### src/rtl/cpu_step_ctrl.sv
// Execution sequencer for the 4-bit LED-matrix CPU: turns button input, a prescaled run rate
// and a PC breakpoint into a one-clock step enable for the core.
module cpu_step_ctrl #(
    parameter int unsigned PRESCALE_W   = 24,
    parameter int unsigned DEBOUNCE_W   = 16,
    parameter bit          RUN_AT_RESET = 1'b1
) (
    input  logic       clk,
    input  logic       rst,
    input  logic       btn_run_n,
    input  logic       btn_step_n,
    input  logic [3:0] pc,
    input  logic [3:0] bp_addr,
    input  logic       bp_en,
    output logic       step_en,
    output logic       running,
    output logic       bp_hit,
    output logic [7:0] step_count
);

    typedef enum logic [1:0] {StHalt, StRun, StStep, StBrk} state_e;

    localparam state_e ResetState = RUN_AT_RESET ? StRun : StHalt;

    // Button index 0 is run/halt, index 1 is single-step.
    logic [1:0]            btn_raw;
    logic [1:0]            sync1_q, sync2_q;
    logic [1:0]            stable_q, stable_d;
    logic [DEBOUNCE_W-1:0] cnt_q [2];
    logic [DEBOUNCE_W-1:0] cnt_d [2];
    logic [1:0]            press;
    logic                  run_press, step_press;

    state_e                state_q, state_d;
    logic [PRESCALE_W-1:0] prescale_q, prescale_d;
    logic                  skip_q, skip_d;
    logic                  step_en_q, step_en_d;
    logic                  running_q, running_d;
    logic                  bp_hit_q, bp_hit_d;
    logic [7:0]            step_count_q, step_count_d;
    logic                  tick, bp_match;

    assign btn_raw = {btn_step_n, btn_run_n};

    always_ff @(posedge clk or negedge rst) begin
        if (!rst) begin
            sync1_q  <= 2'b11;
            sync2_q  <= 2'b11;
            stable_q <= 2'b11;
            cnt_q    <= '{default: '0};
        end else begin
            sync1_q  <= btn_raw;
            sync2_q  <= sync1_q;
            stable_q <= stable_d;
            cnt_q    <= cnt_d;
        end
    end

    // Any disagreement restarts only when synced matches stable again; a full count commits.
    always_comb begin
        stable_d = stable_q;
        press    = 2'b00;
        for (int i = 0; i < 2; i++) begin
            cnt_d[i] = '0;
            if (sync2_q[i] != stable_q[i]) begin
                if (&cnt_q[i]) begin
                    stable_d[i] = sync2_q[i];
                    press[i]    = stable_q[i];
                end else begin
                    cnt_d[i] = cnt_q[i] + DEBOUNCE_W'(1);
                end
            end
        end
    end

    assign run_press  = press[0];
    assign step_press = press[1];

    assign tick     = &prescale_q;
    assign bp_match = bp_en && (pc == bp_addr) && !skip_q;

    always_comb begin
        state_d    = state_q;
        prescale_d = '0;
        skip_d     = skip_q;
        step_en_d  = 1'b0;
        case (state_q)
            StRun: begin
                // A run press takes priority and drops a tick landing in the same cycle.
                if (run_press) begin
                    state_d = StHalt;
                end else begin
                    prescale_d = prescale_q + PRESCALE_W'(1);
                    if (tick) begin
                        if (bp_match) begin
                            state_d = StBrk;
                        end else begin
                            step_en_d = 1'b1;
                            skip_d    = 1'b0;
                        end
                    end
                end
            end
            StHalt: begin
                if (run_press) begin
                    state_d = StRun;
                    skip_d  = 1'b0;
                end else if (step_press) begin
                    state_d   = StStep;
                    step_en_d = 1'b1;
                end
            end
            StStep: begin
                state_d = StHalt;
            end
            StBrk: begin
                // Leaving a breakpoint by run must not re-trap on the same pc.
                if (run_press) begin
                    state_d = StRun;
                    skip_d  = 1'b1;
                end else if (step_press) begin
                    state_d   = StStep;
                    step_en_d = 1'b1;
                end
            end
            default: begin
                state_d = StHalt;
            end
        endcase
        running_d    = (state_d == StRun);
        bp_hit_d     = (state_d == StBrk);
        step_count_d = step_en_d ? step_count_q + 8'd1 : step_count_q;
    end

    always_ff @(posedge clk or negedge rst) begin
        if (!rst) begin
            state_q      <= ResetState;
            prescale_q   <= '0;
            skip_q       <= 1'b0;
            step_en_q    <= 1'b0;
            running_q    <= RUN_AT_RESET;
            bp_hit_q     <= 1'b0;
            step_count_q <= 8'd0;
        end else begin
            state_q      <= state_d;
            prescale_q   <= prescale_d;
            skip_q       <= skip_d;
            step_en_q    <= step_en_d;
            running_q    <= running_d;
            bp_hit_q     <= bp_hit_d;
            step_count_q <= step_count_d;
        end
    end

    assign step_en    = step_en_q;
    assign running    = running_q;
    assign bp_hit     = bp_hit_q;
    assign step_count = step_count_q;

endmodule

### config.mk
export PLATFORM = ihp-sg13g2
export DESIGN_NAME = cpu_step_ctrl
export DESIGN_NICKNAME = d
export VERILOG_FILES = /design/src/rtl/cpu_step_ctrl.sv
export SDC_FILE = /design/constraint.sdc
export NUM_CORES = 1
export LEC_CHECK = 0
export ABC_AREA = 1
export BUFFER_PORTS_ARGS = -buffer_cell sg13g2_buf_2
export CORE_MARGIN = 22
export CORE_UTILIZATION = 45
export DETAILED_ROUTE_END_ITERATION = 7
export PLACE_DENSITY = 0.74
export RECOVER_POWER = 100
export SETUP_SLACK_MARGIN = 0.02
export SLEW_MARGIN = 20
export SYNTH_ARGS = -nofsm -noshare
export SYNTH_HDL_FRONTEND = slang
export SYNTH_SLANG_ARGS = --single-unit
### constraint.sdc
create_clock -name clk -period 3.1 [get_ports clk]
set_input_delay 0.465 -clock clk [delete_from_list [all_inputs] [get_ports clk]]
set_output_delay 0.465 -clock clk [all_outputs]
set_load 0.05 [all_outputs]
* After elaboration in Yosys (flattened, before gate mapping)
Index checks and enable logic that the tools add are counted.
Storage, ports and cells: input bits 13, logic and storage cells 70, register bits 76
Operators by class: equality and inequality tests 13, $add $sub $neg 4, mux-type cells 28, reduce and logical (&&, ||, !) cells 12
Operator list (count):
- $mux W16 | 4
- $mux W24 | 2
- $reduce_and A17 Y1 | 2
- $add A16 B1 Y16 const B | 2
- $reduce_and A16 Y1 | 2
- $add A24 B1 Y24 const B | 1
- $reduce_and A24 Y1 | 1
- $mux W1 | 14
- $mux W2 | 5
- $ne A2 B2 Y1 const B | 5
- $add A8 B1 Y8 const B | 1
- $eq A2 B2 Y1 const B | 3
- $pmux W2 S3 | 1
- $reduce_and A6 Y1 | 1
- $eq A2 B1 Y1 const B | 2
- $eq A4 B4 Y1 | 1
- $pmux W1 S3 | 1
- $reduce_bool A3 Y1 | 1
- $logic_and A1 B1 Y1 | 2
- $logic_not A2 Y1 | 1
- $ne A1 B1 Y1 | 2
- $pmux W1 S2 | 1
- $reduce_or A2 Y1 | 1
- $logic_not A1 Y1 | 1

* Logic depth before layout (Yosys ltp)
Gate-level depths: netlist of run 1.
depth after elaboration 8, mapped depth 17

* Worst setup path before layout of run 1
OpenSTA, ideal clock, no wires.
path kind register -> register, start register cnt_q[18] (netlist bit), end register step_count_q[1], in the netlist step_count[1], path slack 1.369 ns, library setup time 0.120 ns, data arrival time 1.611 ns, buffers on the path 1, stages on the path, launching flop included 15, cell sequence dfrbpq_1 > inv_8 > nor3_2 > nand4_1 > nor3_2 > nand3_1 > nor3_2 > nand3_1 > nor3_2 > nor2b_1 > nand3_1 > buf_8 > nand2_2 > nand2_1 > nand2_1
On the way: word-level cells in the longest chain between the ends 5
Ends and longest elaborated chain:
- from (decl) | line 29 | logic [DEBOUNCE_W-1:0] cnt_q [2];
- from (signal assigned) | line 55 | cnt_q <= cnt_d;
- $reduce_and A16 Y1 (*) | line 66 | if (&cnt_q[i]) begin
- $mux W1 (*) | line 66
- $mux W1 (*) | line 65 | if (sync2_q[i] != stable_q[i]) begin
- $mux W1, on equally long branches | line 90, 118
- $pmux W1 S2 (*) | line 87 | case (state_q)
- net step_en_d | line 37 | logic step_en_q, step_en_d;
- to (signal assigned) | line 151 | step_count_q <= step_count_d;
- to (decl) | line 40 | logic [7:0] step_count_q, step_count_d;
Mark *: on every way through the listed nets, which the timed path passes. The rest lies on a longest branch. A chain may end at the register's enable or synchronous reset.

* Worst setup path in the final report of run 1
start register cnt_q[16] (netlist bit), end register prescale_q[7]
On the way: word-level cells in the longest chain between the ends 5
Ends and longest elaborated chain:
- $reduce_and A16 Y1 | line 66
- $mux W1 | line 66
- $mux W1 | line 65
- $mux W24 | line 90 | if (run_press) begin
- $mux W24 | line 87
- net prescale_d[7] | line 35 | logic [PRESCALE_W-1:0] prescale_q, prescale_d;
- to (signal assigned) | line 146 | prescale_q <= prescale_d;
- to (decl) | line 35
The timed path passes the listed nets, and every way through them passes these cells.

==> run metrics, run 1 <==
number of top-level design ports 24; P per Cell Area 287 mW/mm^2; via count of the first global-routing pass roughly 2.7k; Tap Cells 0; RR Startpoint cnt_q[16]; P_leak 460 nW; timing startpoint of the critical path cnt_q[16]; # resized after CTS 0; net count after synthesis 403; later-pin clock latency in the skew report 320 ps; Placer Congestion 0.471; average footprint of a synthesized cell between 15 and 20 um^2; Clock Sink Count between 70 and 80; cts bufs inserted 17; Die Y approximately 160 um; Min-Delay Startpoint sync1_q[1]; H-tree lvl count 4; first drt pass iteration count 4; clock root buffer master sg13g2_buf_4; placeable core area 0.0139 mm^2; Seq/Total Area, Yosys 58.6%; Row Count 31; peak supply drop a little over 6000 uV; die outline width 163 um; Worst Skew slightly above 4 ps; Net count, final 460; max cap viols 0; total routing resource utilization after global routing approximately 4.8%; number of max-fanout violations in the final report 1; most frequently used flop master after synthesis sg13g2_dfrbpq_1; flop and latch count out of synthesis 76; crit-path max FO 8; failing checks fanout limit; Min-Delay Path Class flip-flop to flip-flop; FF+latch area 0.00372 mm^2; fillcell total 810; max frequency 427 MHz; Setup CP Type flip-flop to flip-flop; relative contribution of sequential cells to total power 66.4%; slew of the pin with the lowest slew margin 250 ps; via total after detailed routing roughly 2.5k; relative area change from synthesis to final layout 9.75%; minimum clock period 2340 ps; design internal power about 0.0017 W; Synth Cell Area 0.00635 mm^2; largest net degree at the start of global routing 17; Net Switching between 0.0002 and 0.0003 W; Starting Density between 40% and 50%; wire length of the first global-routing pass roughly 15000 um; TritonCTS clock tree done; headroom to the max-slew limit 90.0%; half-perimeter wire length of the detailed placement result 6540 um; worst path required time 3300 ps; clock tree buffer depth 2; final-layout setup total negative slack 0 ps; routed vias/inst 5.64; hold bufs inserted after CTS 0; share of layout cells above drive strength 1 ~8%; fraction of power spent switching nets 13.5%; die outline area 0.0265 mm^2; average routed wire per standard cell 19.2 um; buffers inserted during post-CTS setup optimization 0; fin. max-slew vios 0; count of endpoints failing setup in the final report 0; clock-pin transition on the worst setup and hold timing paths 30 ps; outcome finished, violations left; Period Utilization, post-route 75.6%; Ant. Diodes 0; Yosys warning count 1; Final Hold Violating Endpoints 0; initial DRC count approximately 110; startpoint type of the worst setup path flip-flop; Routed WL 8640 um; arrival time at the worst endpoint 2550 ps; power share of the combinational group 1.7%; post-synthesis cell count 390; hold slack 195 ps; setup repair after global routing missed its margin false; Final ANT Viol Nets 0; combined area of the multi-input logic cells 0.00219 mm^2; part of the power in the clock network 31.9%; IO buf count 23; grt ovf 0; antenna violations before repair 0; drt drc 0; endpoint kind of the worst setup timing path flip-flop; distinct cell type count after synthesis 25
==> layout by cell type (no fill, tap or decap), drive strengths merged <==
cell type,instances
nand3,22
o21ai,1
dfrbpq,76
inv,57
nand4,6
buf,61
and3,1
nand2,54
nor2b,16
a21oi,2
nor4,1
nor2,72
xor2,4
xnor2,6
nand2b,6
and2,3
nor3,61
==> through the flow <==
stage	utilization [%]	setup WS, ps	total power [W]	cells	area (um^2)
after floorplan	-	1370	0.00135	390	6350
after global placement	47.7	1090	0.00138	428	6630
after detailed placement	47.7	1010	0.00138	428	6630
after CTS	50.7	967	0.00202	449	7040
after global routing	50.2	409	0.00205	449	6970
final	50.2	757	0.00200	449	6970
==> layer usage <==
metal / part of all wire, % / global-route usage, % / routed length (um) / up-vias
Metal5: 0 / 0 / 0 / -
Metal4: 2.0 / 0 / 169 / 0
Metal3: 40 / 7.09 / 3450 / 29
Metal2: 58 / 12.7 / 5030 / 1086
Metal1: - / - / - / 1419
==> cell families after synthesis <==
family	share of synthesized area, %
AND/OR/NAND/NOR	32.6
buffers and inverters	6.00
flip-flops	58.6
AO/OA/AOI/OAI	0.429
XOR/XNOR	2.29
==> critical path: stages (launching register included) <==
cell	delay [ps]
sg13g2_dfrbpq_1	190
sg13g2_nand2_1	90
sg13g2_nor3_1	200
sg13g2_nand4_1	200
sg13g2_nor3_1	250
sg13g2_nand3_1	170
sg13g2_nor3_1	220
sg13g2_nand3_1	200
sg13g2_nor3_2	180
sg13g2_inv_1	120
sg13g2_nand2_1	110
sg13g2_buf_1	200
sg13g2_nor3_1	70
==> Yosys cell counts, types with 3 or more instances <==
library cell	n	area, um^2
sg13g2_dfrbpq_1	76	3720
sg13g2_nor2_1	70	508
sg13g2_nor3_1	55	499
sg13g2_inv_1	52	283
sg13g2_nand2_1	50	363
sg13g2_nand3_1	22	200
sg13g2_nor2b_1	11	99.8
sg13g2_nand4_1	6	65.3
sg13g2_nor3_2	6	98.0
sg13g2_xnor2_1	6	87.1
sg13g2_nand2b_1	5	45.4
sg13g2_nor2b_2	5	63.5
sg13g2_nand2_2	4	43.5
sg13g2_xor2_1	4	58.1
sg13g2_and2_1	3	27.2
==> area by class of cell <==
| type | instances | area share, % |
|---|---|---|
| clock inverter | 4 | 0.312 |
| clock buffer | 17 | 5.62 |
| inverter | 53 | 4.32 |
| timing repair buffer | 44 | 4.87 |
| sequential | 76 | 53.4 |
| multi-input combinational | 255 | 31.4 |
==> registers in the layout, indices dropped and copies added, names as in the netlist <==
register	count
cnt_q	32
prescale_q	24
step_count	8
stable_q	2
state_q	2
sync1_q	2
sync2_q	2
bp_hit	1
running	1
skip_q	1
step_en	1
==> final timing paths <==
kind | end | slack (ps) | depth (start not counted)
hold / removal | sync2_q[1] | 190 | 0
setup / recovery | prescale_q[7] | 760 | 12
setup reg to reg | prescale_q[7] | 760 | 12
min in group asynchronous | prescale_q[2] | 550 | 2
hold reg to reg | sync2_q[1] | 190 | 0
max in group asynchronous | cnt_q[30] | 2000 | 4
==> power groups by stage <==
stage / Clock, W / Sequential, W / Combinational [W]
floorplan: 0 / 0.00134 / 0.0000114
global placement: 0 / 0.00134 / 0.0000339
detailed placement: 0 / 0.00134 / 0.0000352
CTS: 0.000653 / 0.00133 / 0.0000352
global route: 0.000689 / 0.00133 / 0.0000384
finish: 0.000637 / 0.00133 / 0.0000337
Note: power is estimated with default switching activity, not from simulation.
==> inputs of run 2 (changes only) <==
PLACE_DENSITY = 0.77   (was 0.74)
clock period = 1.99 ns   (was 3.1 ns; I/O delays follow)
==> run 2 against run 1 <==
Compared with the run above: the run still ends with fanout limit unresolved; flip-flop and latch count did not move; clock power increased by 56%; wire length is 6.4% higher; first-iteration DRC count rose by 9.0%; worst hold slack got worse by 120 ps; cell area grew 6.5%; critical path depth rose by 3; critical path type unchanged.
==> run metrics, run 2 (synthesized netlist as in run 1, its figures left out) <==
Placer Congestion around 0.47; P per Cell Area 420 mW/mm^2; share of layout cells above drive strength 1 about 20%; placeable core area 0.0139 mm^2; die outline width 163 um; die outline area 0.0265 mm^2; number of top-level design ports 24; most congested layer reported by global routing Metal2; IO buf count 23; Starting Density ~46%; average routed wire per standard cell ~19 um; Period Utilization, post-route a little over nine tenths; minimum clock period roughly 1900 ps; total length of routed Metal4 wires 254 um; crit-path max FO 8; clock-pin transition on the worst setup and hold timing paths 30 ps; clock tree buffer depth 2; initial DRC count 121; TritonCTS clock tree done; count of endpoints failing setup in the final report 0; arrival time at the worst endpoint 2120 ps; Final Hold Violating Endpoints 0; placed instance area ~0.0067 mm^2; Routed WL 9200 um; slowest stage cell, crit path sg13g2_dfrbpq_2; Clock Sink Count 76; share of the core filled with cells in the final layout 53.4%; via count of the first global-routing pass 2622; Row Count 31; drt drc 0; antenna violations before repair 0; Ant. Diodes 0; startpoint type of the worst setup path flip-flop; grt ovf 0; Metal2 routed wirelength after detailed routing roughly 5400 um; cell depth of the worst flop-to-flop path 15; relative area change from synthesis to final layout 16.9%; worst path required time 2190 ps; via total after detailed routing approximately 2.7k; routed vias/inst 5.70; commonest cells after routing, fill and taps aside sg13g2_dfrbpq_1 (73), sg13g2_nor2_1 (67), sg13g2_inv_1 (54), sg13g2_nor3_1 (54), sg13g2_buf_1 (43); largest net degree at the start of global routing 17; register-to-register setup slack 70 ps; GR Util Metal4 0%; Tap Cells 0; Final ANT Viol Nets 0; worst path cell trace nand2_2 > nor3_2 > nand4_1 > buf_2 > nor3_2 > nand3_1 > nor3_2 > nand3_1 > nor3_2 > buf_1 > nor2b_1 > nand2b_2 > buf_8 > nand3_1 > nand2_2; number of max-fanout violations in the final report 1; clock root buffer master sg13g2_buf_4; total routing resource utilization after global routing 4.72%; max frequency around 520 MHz; family with the most delay on the worst path simple AND/OR/NAND/NOR gates; Metal2 layer usage reported by global route 12.5%; endpoint kind of the worst setup timing path flip-flop; Biggest register cnt_q; Min-Delay Path Class input port to flip-flop; peak supply drop 20500 uV; most frequent cell on the critical path sg13g2_nor3_2; setup repair after global routing missed its margin true; half-perimeter wire length of the detailed placement result approximately 6700 um; outcome finished, violations left; later-pin clock latency in the skew report 330 ps; P_leak 446 nW; timing startpoint of the critical path cnt_q[16]; H-tree lvl count 4; Largest register FFs 32; RR Startpoint cnt_q[16]; total stage count of the critical path 15; max incr delay on CP between 150 and 200 ps; Worst Skew approximately 3.7 ps; failing checks fanout limit; number of buffer and inverter stages on the critical path 3; Die Y 163 um; max cap viols 0; cts bufs inserted 17; fin. max-slew vios 0; wire length of the first global-routing pass 14500 um; total power 0.00312 W; most common cell after layout, fill and taps aside sg13g2_dfrbpq_1; sum of Metal3 wire segment lengths after detailed routing 3530 um; first drt pass iteration count 4; total non-filler cell area in the finished layout approximately 0.0074 mm^2; Setup CP Type flip-flop to flip-flop; worst setup path end step_count[1]; slew of the pin with the lowest slew margin between 200 and 250 ps; hold slack 79.2 ps; Critical R2R Capture step_count[1]; Net count, final 490; headroom to the max-slew limit 91.0%; Metal3 demand-to-capacity share in global routing 7.03%
run 2: changes by cell type in the layout (fill, tap and decap cells not counted), sizes merged:
cell,delta
buf,+30
run 2: area by class of cell:
| type | count | area [um^2] |
|---|---|---|
| timing repair buffer | 74 | 633 |
| sequential | 76 | 3730 |
| clock inverter | 4 | 21.8 |
| fill | 759 | 6470 |
| multi-input combinational | 255 | 2340 |
| clock buffer | 17 | 392 |
| inverter | 53 | 305 |
run 2: worst register-to-register path: cells and delay by family (launching register included):
kind	cells	stage delay, ps
buffers and inverters	3	310
DFF	1	190
and+or+nand+nor	12	1280
run 2: stage by stage:
stage                     instances  worst slack [ps]  TNS (ps)
after floorplan                 390               259         0
after global placement          437               114         0
after detailed placement        437             -36.1      -258
after CTS                       460              37.6         0
after global routing            479             -73.6      -558
final                           479              72.4         0
run 2: what timing repair did:
item / in CTS / in global routing
setup buffers: 2 / 19
endpoints found under the setup margin: 8 / 38
pin swaps: 1 / 12
hold buffers: 0 / 0
gates resized for setup: 1 / 38
run 2: worst min path at each step:
stage,start,to,slack [ps],depth (start not counted)
after floorplan,sync1_q[0],sync2_q[0],180,0
after global placement,sync1_q[0],sync2_q[0],180,0
after detailed placement,sync1_q[1],sync2_q[1],190,0
after CTS,btn_step_n,sync1_q[1],70,2
after global routing,btn_step_n,sync1_q[1],50,2
final,btn_step_n,sync1_q[1],80,2
run 2: layer usage:
metal | vias up | part of all wire (%)
Metal1 | 1476 | -
Metal2 | 1199 | 59
Metal3 | 52 | 38
Metal4 | 4 | 2.8
Metal5 | - | 0.098
run 2: where the power goes:
group	total [W]	internal, W	switching (W)
Clock	0.000992	0.000610	0.000381
Sequential	0.00207	0.00207	0.00000537
Combinational	0.0000550	0.0000197	0.0000352
==> inputs of run 3 (changes only) <==
MAX_ROUTING_LAYER = Metal4   (was not set)
==> run 3 against run 2 <==
Compared with the run above: the flow still finishes with violations (fanout limit); non-clock buffer count unchanged; final cell count unchanged; total power about the same; flip-flop and latch count unchanged; critical path depth unchanged; largest power group unchanged; combinational power up 0.7%; worst hold slack worse by 1.0 ps; sequential share of layout area about the same; die area unchanged; via count up 0.15%; utilization about the same; register-to-register slack about the same.
==> run metrics, run 3 (synthesized netlist as in run 1, its figures left out) <==
average routed wire per standard cell 19.2 um; setup repair after global routing missed its margin true; TritonCTS clock tree done; total non-filler cell area in the finished layout roughly 0.0074 mm^2; Row Count 31; slowest stage cell, crit path sg13g2_dfrbpq_2; Final ANT Viol Nets 0; worst path required time 2200 ps; grt ovf 0; Period Utilization, post-route 95.8%; hold bufs inserted after CTS 0; P_leak 446 nW; Min-Delay Path Class input port to flip-flop; slew of the pin with the lowest slew margin 222 ps; share of layout cells above drive strength 1 20.0%; most congested layer reported by global routing Metal2; placed instance area 0.00672 mm^2; initial DRC count 116; max frequency 525 MHz; placeable core area 0.0139 mm^2; number of top-level design ports 24; count of endpoints failing setup in the final report 0; worst path cell trace nand2_2 > nor3_2 > nand4_1 > buf_2 > nor3_2 > nand3_1 > nor3_2 > nand3_1 > nor3_2 > buf_1 > nor2b_1 > nand2b_2 > buf_8 > nand3_1 > nand2_2; clock root buffer master sg13g2_buf_4; die outline width 163 um; crit-path max FO 8; total routing resource utilization after global routing approximately 6.5%; Largest register FFs 32; startpoint type of the worst setup path flip-flop; Worst Skew between 3 and 4 ps; Metal3 demand-to-capacity share in global routing 7.11%; clock tree buffer depth 2; share of the core filled with cells in the final layout 53.4%; first drt pass iteration count 4; Net count, final 490; GR Util Metal4 0%; Routed WL 9180 um; Biggest register cnt_q; sum of Metal3 wire segment lengths after detailed routing 3560 um; headroom to the max-slew limit 91.1%; wire length of the first global-routing pass about 15000 um; drt drc 0; antenna violations before repair 0; Ant. Diodes 0; P per Cell Area 421 mW/mm^2; Tap Cells 0; minimum clock period 1910 ps; Placer Congestion 0.581; clock-pin transition on the worst setup and hold timing paths 30 ps; endpoint kind of the worst setup timing path flip-flop; Final Hold Violating Endpoints 0; Starting Density 45.7%; via total after detailed routing 2735; number of max-fanout violations in the final report 1; Place WS -36.1 ps; max incr delay on CP approximately 190 ps; largest net degree at the start of global routing 17; max cap viols 0; Metal2 routed wirelength after detailed routing 5360 um; failing checks fanout limit; commonest cells after routing, fill and taps aside sg13g2_dfrbpq_1 (73), sg13g2_nor2_1 (67), sg13g2_inv_1 (55); cts bufs inserted 17; Metal2 layer usage reported by global route 12.3%; peak supply drop 20700 uV; total length of routed Metal4 wires 246 um; most frequent cell on the critical path sg13g2_nor3_2; die outline area ~0.026 mm^2; half-perimeter wire length of the detailed placement result 6710 um; later-pin clock latency in the skew report 330 ps; fin. max-slew vios 0; most common cell after layout, fill and taps aside sg13g2_dfrbpq_1; final setup slack of the worst path 84.1 ps; relative area change from synthesis to final layout 16.8%; outcome finished, violations left; Setup CP Type flip-flop to flip-flop; routed vias/inst 5.71; IO buf count 23; Die Y approximately 160 um; arrival time at the worst endpoint between 2000 and 2500 ps; H-tree lvl count 4; Clock Sink Count 76; via count of the first global-routing pass 2646
==> run 3: final timing paths <==
check	from	endpoint	slack (ps)	depth (start not counted)
worst max-delay path	cnt_q[16]	step_count[1]	80	15
worst min-delay path	btn_run_n	sync1_q[0]	80	2
worst max register to register	cnt_q[16]	step_count[1]	80	15
worst min register to register	sync1_q[1]	sync2_q[1]	200	0
max in group asynchronous	rst	step_count[3]	1160	3
min in group asynchronous	rst	prescale_q[17]	290	1
==> run 3: cell type report <==
class | instances | area, um^2
sequential | 76 | 3730
clock buffer | 17 | 392
clock inverter | 4 | 21.8
timing repair buffer | 74 | 633
fill | 760 | 6480
inverter | 53 | 303
multi-input combinational | 255 | 2340
==> run 3: worst max-delay path: cells and delay by family, from the launching register on <==
family / cells / cell delay, ps
flip-flops: 1 / 190
AND/OR/NAND/NOR: 12 / 1280
buffers and inverters: 3 / 310
==> run 3: metal layers <==
metal	up-vias	part of all wire [%]
Metal4	0	2.7
Metal2	1209	58
Metal3	48	39
Metal5	-	0
Metal1	1478	-
==> run 3: metrics by stage <==
step | total power (W) | setup TNS, ps | hold slack (ps) | cells
3_3_place_gp | 0.00214 | 0 | 185 | 437
3_5_place_dp | 0.00214 | -258 | 192 | 437
4_1_cts | 0.00313 | 0 | 65.1 | 460
6_report | 0.00312 | 0 | 78.1 | 479
2_1_floorplan | 0.00211 | 0 | 184 | 390
5_1_grt | 0.00319 | -542 | 55.0 | 479
==> run 3: where the power goes <==
part / internal [W] / switching [W]
Combinational: 0.0000198 / 0.0000356
Clock: 0.000610 / 0.000383
Sequential: 0.00207 / 0.00000544
==> run 3: timing repair <==
action	in CTS	in global routing
setup endpoints to repair	8	38
setup buffers	2	19
pin swaps	1	12
resized for setup	1	36
